[config.mk]
export PLATFORM = asap7
export DESIGN_NAME = can_rx_destuff_flat
export DESIGN_NICKNAME = d
export VERILOG_FILES = /design/src/rtl/can_rx_destuff_if.sv /design/src/rtl/can_rx_destuff.sv /design/src/flat_wrapper.sv
export SDC_FILE = /design/constraint.sdc
export NUM_CORES = 1
export LEC_CHECK = 0
export ABC_AREA = 1
export BUFFER_PORTS_ARGS = -buffer_cell BUFx4_ASAP7_75t_R
export CORE_UTILIZATION = 30
export CORNER = BC
export DETAILED_ROUTE_END_ITERATION = 12
export MAX_ROUTING_LAYER = M5
export PLACE_DENSITY = 0.49
export SLEW_MARGIN = 40
export SYNTH_ARGS = -nofsm -noshare
export SYNTH_HDL_FRONTEND = slang
export SYNTH_SLANG_ARGS = --single-unit
export TNS_END_PERCENT = 1
[constraint.sdc]
# times in ps, capacitances in fF
create_clock -name clock -period 300 [get_ports clock]
set_clock_uncertainty 10 [all_clocks]
set_input_delay 15 -clock clock [delete_from_list [all_inputs] [get_ports clock]]
set_output_delay 15 -clock clock [all_outputs]
set_load 1 [all_outputs]
[src/rtl/can_rx_destuff_if.sv]
// Bus between the bit sampler / frame decoder and the receive destuffer.
interface can_rx_destuff_if;
  logic       destuff_en;
  logic       sample_valid;
  logic       rx_bit;
  logic       bit_out;
  logic       bit_out_valid;
  logic       stuff_drop;
  logic       stuff_error;
  logic [7:0] data_byte;
  logic       byte_valid;

  // Driver side: upstream sampler plus frame-decoder enable
  modport master (
    output destuff_en, sample_valid, rx_bit,
    input  bit_out, bit_out_valid, stuff_drop, stuff_error, data_byte, byte_valid
  );

  // Destuffer side
  modport slave (
    input  destuff_en, sample_valid, rx_bit,
    output bit_out, bit_out_valid, stuff_drop, stuff_error, data_byte, byte_valid
  );
endinterface

[src/rtl/can_rx_destuff.sv]
// CAN receive bit destuffer and MSB-first byte assembler.
// All state updates on the falling edge of clock.
module can_rx_destuff #(
  parameter int unsigned STUFF_LEN = 5
) (
  input logic          clock,
  input logic          reset_n,
  can_rx_destuff_if.slave bus
);

  localparam logic [2:0] LP_LEN = 3'(STUFF_LEN);

  typedef enum logic [2:0] {
    S_IDLE,
    S_FIRST,
    S_RUN,
    S_EXPECT,
    S_ERROR
  } state_t;

  state_t     r_state, w_state_nxt;
  logic       r_last_bit, w_last_bit;
  logic [2:0] r_run_cnt, w_run_cnt;
  logic [2:0] r_bit_idx, w_bit_idx;
  logic [7:0] r_shift, w_shift;
  logic [7:0] r_data_byte, w_data_byte;
  logic       r_bit_out, w_bit_out;
  logic       r_bit_vld, w_bit_vld;
  logic       r_drop, w_drop;
  logic       r_err, w_err;
  logic       r_byte_vld, w_byte_vld;
  logic       w_emit;
  logic       w_emit_bit;

  // State and output registers
  always_ff @(negedge clock or negedge reset_n) begin
    if (!reset_n) begin
      r_state     <= S_IDLE;
      r_last_bit  <= 1'b0;
      r_run_cnt   <= '0;
      r_bit_idx   <= '0;
      r_shift     <= '0;
      r_data_byte <= '0;
      r_bit_out   <= 1'b0;
      r_bit_vld   <= 1'b0;
      r_drop      <= 1'b0;
      r_err       <= 1'b0;
      r_byte_vld  <= 1'b0;
    end else begin
      r_state     <= w_state_nxt;
      r_last_bit  <= w_last_bit;
      r_run_cnt   <= w_run_cnt;
      r_bit_idx   <= w_bit_idx;
      r_shift     <= w_shift;
      r_data_byte <= w_data_byte;
      r_bit_out   <= w_bit_out;
      r_bit_vld   <= w_bit_vld;
      r_drop      <= w_drop;
      r_err       <= w_err;
      r_byte_vld  <= w_byte_vld;
    end
  end

  // Next-state, run tracking and byte assembly
  always_comb begin
    w_state_nxt = r_state;
    w_last_bit  = r_last_bit;
    w_run_cnt   = r_run_cnt;
    w_bit_idx   = r_bit_idx;
    w_shift     = r_shift;
    w_data_byte = r_data_byte;
    w_bit_out   = r_bit_out;
    w_bit_vld   = 1'b0;
    w_drop      = 1'b0;
    w_err       = r_err;
    w_byte_vld  = 1'b0;
    w_emit      = 1'b0;
    w_emit_bit  = 1'b0;

    if (!bus.destuff_en) begin
      // Disable wins over any sample; data_byte is kept
      w_state_nxt = S_IDLE;
      w_last_bit  = 1'b0;
      w_run_cnt   = '0;
      w_bit_idx   = '0;
      w_shift     = '0;
      w_err       = 1'b0;
    end else begin
      unique case (r_state)
        S_IDLE: w_state_nxt = S_FIRST;
        S_FIRST: begin
          if (bus.sample_valid) begin
            w_emit      = 1'b1;
            w_emit_bit  = bus.rx_bit;
            w_last_bit  = bus.rx_bit;
            w_run_cnt   = 3'd1;
            w_state_nxt = (LP_LEN == 3'd1) ? S_EXPECT : S_RUN;
          end
        end
        S_RUN: begin
          if (bus.sample_valid) begin
            w_emit     = 1'b1;
            w_emit_bit = bus.rx_bit;
            if (bus.rx_bit == r_last_bit) begin
              w_run_cnt = r_run_cnt + 3'd1;
            end else begin
              w_run_cnt  = 3'd1;
              w_last_bit = bus.rx_bit;
            end
            w_state_nxt = (w_run_cnt == LP_LEN) ? S_EXPECT : S_RUN;
          end
        end
        S_EXPECT: begin
          if (bus.sample_valid) begin
            if (bus.rx_bit != r_last_bit) begin
              // Stuff bit opens the next run
              w_drop      = 1'b1;
              w_last_bit  = bus.rx_bit;
              w_run_cnt   = 3'd1;
              w_state_nxt = (LP_LEN == 3'd1) ? S_EXPECT : S_RUN;
            end else begin
              w_err       = 1'b1;
              w_state_nxt = S_ERROR;
            end
          end
        end
        S_ERROR: w_state_nxt = S_ERROR;
        default: w_state_nxt = S_IDLE;
      endcase

      if (w_emit) begin
        w_bit_out = w_emit_bit;
        w_bit_vld = 1'b1;
        w_shift   = {r_shift[6:0], w_emit_bit};
        w_bit_idx = r_bit_idx + 3'd1;
        if (r_bit_idx == 3'd7) begin
          w_data_byte = {r_shift[6:0], w_emit_bit};
          w_byte_vld  = 1'b1;
        end
      end
    end
  end

  assign bus.bit_out       = r_bit_out;
  assign bus.bit_out_valid = r_bit_vld;
  assign bus.stuff_drop    = r_drop;
  assign bus.stuff_error   = r_err;
  assign bus.data_byte     = r_data_byte;
  assign bus.byte_valid    = r_byte_vld;

endmodule

[src/flat_wrapper.sv]
// flat-port wrapper written by rule: the top's interface ports become plain ports
module can_rx_destuff_flat 
#(
  parameter int unsigned STUFF_LEN = 5
)
  (clock, reset_n, bus_destuff_en, bus_sample_valid, bus_rx_bit, bus_bit_out, bus_bit_out_valid, bus_stuff_drop, bus_stuff_error, bus_data_byte, bus_byte_valid);
  can_rx_destuff_if bus_i ();
  input logic clock;
  input logic reset_n;
  input wire logic [$bits(bus_i.destuff_en)-1:0] bus_destuff_en;
  input wire logic [$bits(bus_i.sample_valid)-1:0] bus_sample_valid;
  input wire logic [$bits(bus_i.rx_bit)-1:0] bus_rx_bit;
  output wire logic [$bits(bus_i.bit_out)-1:0] bus_bit_out;
  output wire logic [$bits(bus_i.bit_out_valid)-1:0] bus_bit_out_valid;
  output wire logic [$bits(bus_i.stuff_drop)-1:0] bus_stuff_drop;
  output wire logic [$bits(bus_i.stuff_error)-1:0] bus_stuff_error;
  output wire logic [$bits(bus_i.data_byte)-1:0] bus_data_byte;
  output wire logic [$bits(bus_i.byte_valid)-1:0] bus_byte_valid;
  assign bus_i.destuff_en = bus_destuff_en;
  assign bus_i.sample_valid = bus_sample_valid;
  assign bus_i.rx_bit = bus_rx_bit;
  assign bus_bit_out = bus_i.bit_out;
  assign bus_bit_out_valid = bus_i.bit_out_valid;
  assign bus_stuff_drop = bus_i.stuff_drop;
  assign bus_stuff_error = bus_i.stuff_error;
  assign bus_data_byte = bus_i.data_byte;
  assign bus_byte_valid = bus_i.byte_valid;
  can_rx_destuff #(.STUFF_LEN(STUFF_LEN)) u_core (.clock(clock), .reset_n(reset_n), .bus(bus_i));
endmodule
==> impl_metrics.ini, run 1 <==
[synth]
synth_most_common_cell = DFFASRHQNx1
ys_seq_area_share_pct = 46.2
synth.ff_latch_count = 30
synth.largest_area_cell = DFFASRHQNx1
synth_area_sq_um = 24.6
syn-mean-instance-area_sq_um = 0.149
async_reset_ff_share_pct = 100
yosysTopAreaCellShare_pct = 46.2
yosys_warnings = 1
ys_top_cells_by_area = DFFASRHQNx1, NAND2x1, OAI22x1
synth_commonest_cells = DFFASRHQNx1, INVx1, NAND2x1
netlist_instances = 165
synth_flop_cell = DFFASRHQNx1
yosysUniqueCellTypes = 25

[die]
initial_utilization_pct = 30.7
die_h_um = 11.1
fp.dieArea_sq_um = 122
fp.dieW_um = 11.1
num_rows = 33
io_pins = 18
core_sq_um = 80.4

[job]
drv_cap = 0

[detailed_routing]
first_pass_iters = 2
routedLengthm2_um = 165
drt-total-wl_um = 434
drt_iter0_drc = 50
ant_nets = 0
via_per_inst = 5.25
wl_m3_um = 210
routed-wl-m4_um = 31
wl_per_cell_um = 1.37
drc = 0
vias = 1663

[power_and_ir_drop]
p_seq_share_pct = 29.5
p_leak_uw = 0.0168
ir_worst_vdd_mv = 3.22
pwr-share-comb_pct = 33.4
powerDensity_nw_per_um2 = 17800
power.share.clock_pct = 37.2
swShare_pct = 43.4
internal_power_uw = 322
netSwitchingPower_uw = 247

[clocking]
cts_tree = done
cts-root-buf = BUFx2
clk_latency_ps = 48
path_clk_slew_ps = 9
ctsResizeCount = 0
cts.sinks = 30
cts_buffers = 5
clockBufferDepth = 2
cts_setup_buffers = 0
cts_hold_buf = 0
cts.htree.levels = 2

[final_layout]
nNetsFinal = 256
num-fill-cells = 443
ff_latch_area_sq_um = 11.4
drive_gt1_share_pct = 25.9
num_antenna_cells = 0
post-route-cell-area_sq_um = 32.0
fin_cells = 317
area_growth_pct = 29.9
multi_input_area_sq_um = 11.1

[min_path]
hp-class = reg -> reg

[global_route]
grt_use_total_pct = 5.96
grt_pass1_vias = 1707
grt_max_degree = 31
grt_pass1_wl_um = 724
grt_overflow = 0

[worst_setup_path]
crit_arrival_ps = 268
setup.worst_path.start_class = flop
path_class = reg -> out
end_kind = output port
critPathRequiredTime_ps = 275
crit_fanout = 2

[sta]
tightestPinTransition_ps = 86.0
finalSetupViolCount = 0
rsz0062_at_grt = false
slew_headroom_pct = 73.1
fin_tns_setup_ps = 0
drv_slew = 0
final-hold-violation-count = 0

[placement]
gp_congestion = 0.547
dpl.hpwl_um = 316
placed_cells = 280
place_area_sq_um = 29.6
portBuffers = 17

[run_status]
status = completed
-- layout by cell type (no fill, tap or decap), types with 5 or more instances in the layout --
| master | synthesis | final |
|---|---|---|
| INVx1 | 26 | 55 |
| DFFASRHQNx1 | 30 | 30 |
| TIEHIx1 | 1 | 30 |
| NAND2x1 | 18 | 18 |
| BUFx4 | 0 | 17 |
| OAI21x1 | 11 | 11 |
| OAI22x1 | 10 | 10 |
| NOR2x1 | 10 | 10 |
| NAND2x2 | 8 | 8 |
| BUFx3 | 1 | 8 |
| OR4x1 | 7 | 7 |
| AND2x2 | 6 | 6 |
| AOI21x1 | 5 | 5 |
| AO21x2 | 5 | 5 |
| BUFx2 | 1 | 5 |
-- worst paths after layout --
path,endpoint,slack (ps),cells past startpoint,from
max in group asynchronous,u_core.r_shift[3],143,1,reset_n
worst min register to register,u_core.r_shift[6],28,1,u_core.r_shift[6]
worst max register to register,u_core.bus.data_byte[4],75,5,u_core.r_state[0]
worst max-delay path,bus_data_byte[0],7,2,u_core.bus.data_byte[0]
min in group asynchronous,u_core.r_run_cnt[2],117,1,reset_n
worst min-delay path,u_core.r_shift[6],28,1,u_core.r_shift[6]
-- per-stage QoR --
step | utilization (%) | hold slack, ps | setup WS [ps] | power (uW)
after global routing | 39.8 | 28.7 | 0.960 | 598
after floorplan | - | 26.1 | 5.87 | 366
final | 39.8 | 27.7 | 7.04 | 568
after detailed placement | 36.9 | 27.7 | 4.00 | 389
after CTS | 39.7 | 27.8 | 4.52 | 570
after global placement | 36.9 | 27.4 | 4.49 | 390
-- logic make-up after synthesis --
kind of cell              count (synthesis)  share of synthesized area [%]
and+or+nand+nor                          58                           24.3
AOI/OAI and AO/OA                        35                           17.0
buffers and inverters                    35                           8.46
DFF                                      30                           46.2
xor gates and xnor gates                  6                           3.91
other                                     1                          0.178
-- final cells by class --
class                   count  area share, %
repair buffers             26           8.06
well taps                  66           6.01
clock buffers               7           3.23
flip-flops and latches     30           35.5
multi-input cells          99           34.8
tie cells                  30           4.10
clock inverters            30           4.10
inverters                  29           4.15
-- worst max-delay path, stage by stage, from the launching register on --
cell	delay, ps
DFFASRHQNx1	45
INVx1	9
BUFx4	18
-- power groups by stage --
| stage | combinational (uW) | sequential (uW) | clock, uW |
|---|---|---|---|
| after global placement | 188 | 171 | 30.8 |
| after CTS | 187 | 169 | 214 |
| after global routing | 199 | 170 | 229 |
| final | 190 | 168 | 211 |
| after detailed placement | 187 | 171 | 30.8 |
| after floorplan | 180 | 155 | 30.8 |
-- state kept, by name, indices dropped and copies added, names as in the netlist --
signal / flops
u_core.bus.stuff_drop: 1
u_core.r_bit_idx: 3
u_core.r_shift: 7
u_core.r_last_bit: 1
u_core.bus.byte_valid: 1
u_core.bus.stuff_error: 1
u_core.bus.data_byte: 8
u_core.r_state: 3
u_core.bus.bit_out_valid: 1
u_core.r_run_cnt: 3
u_core.bus.bit_out: 1
-- layer usage --
| layer | vias up | part of all wire, % | GRT usage (%) |
|---|---|---|---|
| M1 | 665 | - | - |
| M2 | 878 | 38 | 8.95 |
| M3 | 79 | 48 | 8.39 |
| M4 | 41 | 7.1 | 2.79 |
| M5 | 0 | 6.2 | 2.56 |
| M6 | 0 | 0 | - |
| M7 | - | 0 | - |
Note: power is estimated with default switching activity, not from simulation.
==> run 2: changes to the inputs <==
--- a/config.mk
+++ b/config.mk
@@ -5,13 +5,14 @@
 export SDC_FILE = /design/constraint.sdc
 export NUM_CORES = 1
 export LEC_CHECK = 0
-export ABC_AREA = 1
 export BUFFER_PORTS_ARGS = -buffer_cell BUFx4_ASAP7_75t_R
+export CAP_MARGIN = 10
 export CORE_UTILIZATION = 30
 export CORNER = BC
 export DETAILED_ROUTE_END_ITERATION = 12
 export MAX_ROUTING_LAYER = M5
 export PLACE_DENSITY = 0.49
+export SETUP_SLACK_MARGIN = 15.0
 export SLEW_MARGIN = 40
 export SYNTH_ARGS = -nofsm -noshare
 export SYNTH_HDL_FRONTEND = slang
==> run 2 against run 1 <==
- non-clock buffer count increased by 3
- combinational power decreased by 65%
- via count about the same
- critical endpoint is now bus_data_byte[1]
==> impl_metrics.ini, run 2 <==
[power_and_ir_drop]
total_power_uw = 328
pwr-share-comb_pct = 20.0
p_seq_share_pct = 35.9
swShare_pct = 41.6
internal_power_uw = 192
powerDensity_nw_per_um2 = 11000
ir_worst_vdd_mv = 2.71
power.share.clock_pct = 44.1
p_leak_uw = 0.0153
netSwitchingPower_uw = 137

[final_layout]
most-common-layout-cells = INVx1, DFFASRHQNx1, TIEHIx1
num_antenna_cells = 0
post-route-util_pct = 41.3
post-route-cell-area_sq_um = 29.8
final_common_cell = INVx1
area_growth_pct = 32.2
num-fill-cells = 410
largest_reg_flops = 8
drive_gt1_share_pct = 29.5
nNetsFinal = 239

[sta]
whs_ps = 28.3
slew_headroom_pct = 79.9
layout_setup_ws_ps = 11.8
rsz0062_at_grt = true
drv_slew = 0
finalSetupViolCount = 0
final-hold-violation-count = 0
tightestPinTransition_ps = 64.3

[die]
initial_utilization_pct = 31.2
io_pins = 18
die_h_um = 10.7
num_rows = 31
fp.dieW_um = 10.7
fp.dieArea_sq_um = 114
core_sq_um = 72.3

[global_route]
grt_use_total_pct = 6.07
grt_overflow = 0
grt_max_degree = 31
grt_pass1_wl_um = 673
grt_pass1_vias = 1643

[placement]
portBuffers = 17
gp_congestion = 0.615
place_area_sq_um = 27.7
place_ws_ps = -7.22
dpl.hpwl_um = 279

[synth]
yosysTopAreaCellShare_pct = 50.4
synth_commonest_cells = DFFASRHQNx1, INVx1, AND2x2
synth.largest_area_cell = DFFASRHQNx1
synth_flop_cell = DFFASRHQNx1
ys_seq_area_share_pct = 50.4
syn-mean-instance-area_sq_um = 0.153
async_reset_ff_share_pct = 100
yosys_warnings = 1
synth_area_sq_um = 22.6
netlist_instances = 148
synth.ff_latch_count = 30
yosysUniqueCellTypes = 33
synth_most_common_cell = DFFASRHQNx1
ys_top_cells_by_area = DFFASRHQNx1, INVx1, OAI22x1

[worst_setup_path]
path_class = reg -> out
critPathRequiredTime_ps = 275
crit_arrival_ps = 263
path_cells = INVx1 -> BUFx4f
end_kind = output port
setup.worst_path.start_class = flop
crit_fanout = 2
crit_slowest_cell = DFFASRHQNx1
r2r_cells = 5
max_stage_delay_ps = 42

[clocking]
cts.htree.levels = 2
cts.sinks = 30
cts-root-buf = BUFx2
path_clk_slew_ps = 10
cts_tree = done
cts_buffers = 5
clockBufferDepth = 2
clk_latency_ps = 47

[detailed_routing]
ant_nets = 0
first_pass_iters = 3
drt_iter0_drc = 46
drc = 0
wl_per_cell_um = 1.35
drt-total-wl_um = 399
via_per_inst = 5.61
vias = 1662

[min_path]
hp-class = reg -> reg
whs_path_depth = 1

[run_status]
status = completed

[job]
drv_cap = 0
-- run 2: cell count changes after synthesis, sizes merged, moves of 5 or more --
cell   before  now
AND2        6   12
OAI21      11    0
OA21        1    6
NOR2       12    3
AO21        8    3
NAND2      26    7
-- run 2: cell families (layout without fill, tap and decap cells) --
kind of cell / count (synthesis) / in the layout / synth area share (%)
AOI/OAI and AO/OA: 32 / 32 / 17.0
xor gates and xnor gates: 4 / 4 / 2.91
other: 1 / 30 / 0.194
and+or+nand+nor: 46 / 46 / 19.7
buffers and inverters: 35 / 92 / 9.82
DFF: 30 / 30 / 50.4
-- run 2: path summary, 6_finish.rpt --
| check | startpoint | end | slack (ps) |
|---|---|---|---|
| worst max-delay path | u_core.bus.data_byte[1] | bus_data_byte[1] | 12 |
| worst min-delay path | u_core.r_shift[0] | u_core.r_shift[1] | 28 |
| worst max register to register | u_core.r_state[0] | u_core.bus.data_byte[4] | 93 |
| worst min register to register | u_core.r_shift[0] | u_core.r_shift[1] | 28 |
| max in group asynchronous | reset_n | u_core.r_run_cnt[2] | 144 |
| min in group asynchronous | reset_n | u_core.bus.data_byte[2] | 117 |
-- run 2: power by group through the flow --
stage / Combinational (uW) / Clock, uW / Sequential, uW
2_1_floorplan: 52.1 / 30.8 / 117
3_3_place_gp: 62.0 / 30.8 / 120
3_5_place_dp: 62.1 / 30.8 / 120
4_1_cts: 65.9 / 148 / 118
5_1_grt: 68.8 / 162 / 118
6_report: 65.6 / 145 / 118
-- run 2: per-layer routing --
layer	part of all wire, %	track usage [%]	wire (um)	vias up
M6	0	-	0	0
M4	7.8	2.16	31	26
M7	0	-	0	-
M2	40	9.71	160	921
M5	6.3	3.64	25	0
M1	-	-	-	636
M3	46	7.83	182	79
-- run 2: area by class of cell --
| cell class | instances | area, sq um | area share [%] |
|---|---|---|---|
| Clock buffer | 5 | 0.365 | 1.22 |
| Clock inverter | 32 | 1.46 | 4.89 |
| Inverter | 26 | 1.27 | 4.25 |
| Multi-Input combinational cell | 82 | 9.11 | 30.5 |
| Sequential cell | 30 | 11.4 | 38.1 |
| Tap cell | 62 | 1.81 | 6.06 |
| Tie cell | 30 | 1.31 | 4.40 |
| Timing Repair Buffer | 29 | 3.15 | 10.6 |
-- run 2: through the flow --
step,setup TNS [ps],instances
after floorplan,0,177
after global placement,-10.8,257
after detailed placement,-14.1,257
after CTS,0,296
after global routing,0,296
final,0,296
-- run 2: what timing repair did --
| action | CTS | global route |
|---|---|---|
| gates resized for setup | 9 | 0 |
| setup buffers | 3 | 0 |
| hold buffers | 0 | 0 |
| pin swaps | 0 | 0 |
| endpoints found under the setup margin | 13 | 13 |
-- run 2: worst max-delay path, delay by kind of cell, from the launching register on --
kind | cells | cell delay, ps
buf+inv | 2 | 24
flops | 1 | 42
==> run 3: changes to the inputs <==
==> constraint.sdc (replaced) <==
# times in ps, capacitances in fF
create_clock -name clock -period 370 [get_ports clock]
set_clock_uncertainty 10 [all_clocks]
set_input_delay 18.5 -clock clock [delete_from_list [all_inputs] [get_ports clock]]
set_output_delay 18.5 -clock clock [all_outputs]
set_load 1 [all_outputs]
==> run 3 against run 2 <==
- combinational power fell by 29%
- setup slack improved by 27 ps
- register-to-register slack improved by 52 ps
- first-iteration DRC count fell by 30%
- critical path depth did not move
- global-route usage barely moved
- non-clock buffer count fell by 10
- die area did not move
- clock-buffer cell count rose by 1
- total power fell by 18%
==> impl_metrics.ini, run 3 (same netlist as run 2, synthesis figures left out) <==
[die]
fp.dieArea_sq_um = 114
fp.dieW_um = 10.7
io_pins = 18
num_rows = 31
core_sq_um = 72.3
die_h_um = 10.7
initial_utilization_pct = 31.2

[worst_setup_path]
crit_arrival_ps = 302
setup.worst_path.start_class = flop
crit_fanout = 2
crit_family = flip-flops
r2r_cells = 4
timing.rr.start = u_core.r_state[0]
rrSetupSlack_ps = 144
end_kind = output port
crit_slowest_cell = DFFASRHQNx1
path_cells = INVx1 -> BUFx4
path_class = reg -> out
max_stage_delay_ps = 45
regToRegEndpoint = u_core.bus.data_byte[5]
worstPathBufferInverterCount = 2
critPathRequiredTime_ps = 342

[clocking]
cts.sinks = 30
cts-root-buf = BUFx2
ctsResizeCount = 0
cts.htree.levels = 2
clk_latency_ps = 46
cts_tree = done
cts_setup_buffers = 0
clockBufferDepth = 2
cts_hold_buf = 0
path_clk_slew_ps = 9
cts_buffers = 5

[min_path]
hold_start = u_core.r_shift[0]
hp-class = reg -> reg
worst_hold_path.endpoint = u_core.r_shift[1]
whs_path_depth = 1

[global_route]
grt_use_total_pct = 6.09
grt_overflow = 0
grt_max_degree = 31
grt_pass1_vias = 1634
grt_pass1_wl_um = 684

[placement]
gp_congestion = 0.555
dpl.hpwl_um = 280
portBuffers = 17

[sta]
final-hold-violation-count = 0
drv_slew = 0
fin_tns_setup_ps = 0
slew_headroom_pct = 79.1
tightestPinTransition_ps = 66.9
rsz0062_at_grt = false
finalSetupViolCount = 0

[detailed_routing]
drt_iter0_drc = 32
via_per_inst = 5.73
first_pass_iters = 3
wl_per_cell_um = 1.43
drt-total-wl_um = 407
drc = 0
ant_nets = 0
vias = 1634

[final_layout]
nNetsFinal = 229
final_common_cell = INVx1
area_growth_pct = 26.1
largest_reg_flops = 8
most-common-layout-cells = INVx1, DFFASRHQNx1, TIEHIx1
post-route-util_pct = 39.4
num_antenna_cells = 0
num-fill-cells = 383
drive_gt1_share_pct = 25.1

[power_and_ir_drop]
p_leak_uw = 0.0140
powerDensity_nw_per_um2 = 9510
ir_worst_vdd_mv = 2.13

[job]
drv_cap = 0

[run_status]
status = completed
-- run 3: cell count changes in the layout (fill, tap and decap cells not counted), moves of 2 or more --
cell,before,now
BUFx6f,4,0
BUFx3,8,2
BUFx4f,9,0
INVx3,2,0
BUFx4,8,17
-- run 3: through the flow --
step / hold slack, ps / power [uW] / cell area, sq um / instances / worst slack (ps)
finish: 28.1 / 271 / 28.5 / 285 / 39.2
global route: 28.2 / 286 / 28.5 / 285 / 32.8
CTS: 28.0 / 273 / 28.5 / 285 / 37.2
detailed placement: 29.2 / 169 / 26.6 / 250 / 10.3
global placement: 29.2 / 168 / 26.6 / 250 / 11.0
floorplan: 27.6 / 161 / 23.8 / 177 / 40.9
-- run 3: worst max path at each step --
| stage | startpoint | end | slack, ps | depth (start not counted) |
|---|---|---|---|---|
| final | u_core.bus.data_byte[0] | bus_data_byte[0] | 39 | 2 |
| after CTS | u_core.bus.data_byte[1] | bus_data_byte[1] | 37 | 2 |
| after global placement | bus_rx_bit | u_core.r_run_cnt[1] | 11 | 5 |
| after detailed placement | bus_rx_bit | u_core.r_run_cnt[1] | 10 | 5 |
| after global routing | u_core.bus.data_byte[1] | bus_data_byte[1] | 33 | 2 |
| after floorplan | bus_rx_bit | u_core.r_run_cnt[2] | 41 | 4 |
-- run 3: metal layers --
layer / wire length (um) / share of wire (%) / global-route usage, %
M2: 165 / 41 / 9.74
M3: 181 / 44 / 8.25
M4: 34 / 8.4 / 2.31
M5: 26 / 6.4 / 2.96
M6: 0 / 0 / -
M7: 0 / 0 / -
-- run 3: worst reg2reg max path, delay by kind of cell (launching register included) --
family,cells,stage delay [ps]
simple gates,2,89
flops,1,64
xor+xnor,1,36
compound gates,1,9
-- run 3: area by class of cell --
cell class / instances / area [sq um] / share of cell area (%)
flip-flops and latches: 30 / 11.4 / 40.0
multi-input cells: 82 / 8.94 / 31.4
repair buffers: 19 / 1.91 / 6.71
well taps: 62 / 1.81 / 6.35
clock inverters: 30 / 1.31 / 4.61
tie cells: 30 / 1.31 / 4.61
inverters: 26 / 1.21 / 4.25
clock buffers: 6 / 0.598 / 2.10
-- run 3: power breakdown --
part	switching (uW)	total, uW	internal, uW	leakage (uW)
Sequential	5.91	95.5	89.6	0.00329
Combinational	25.0	46.7	21.7	0.00973
Clock	74.1	128	54.3	0.000935
Total	105	271	165	0.0140
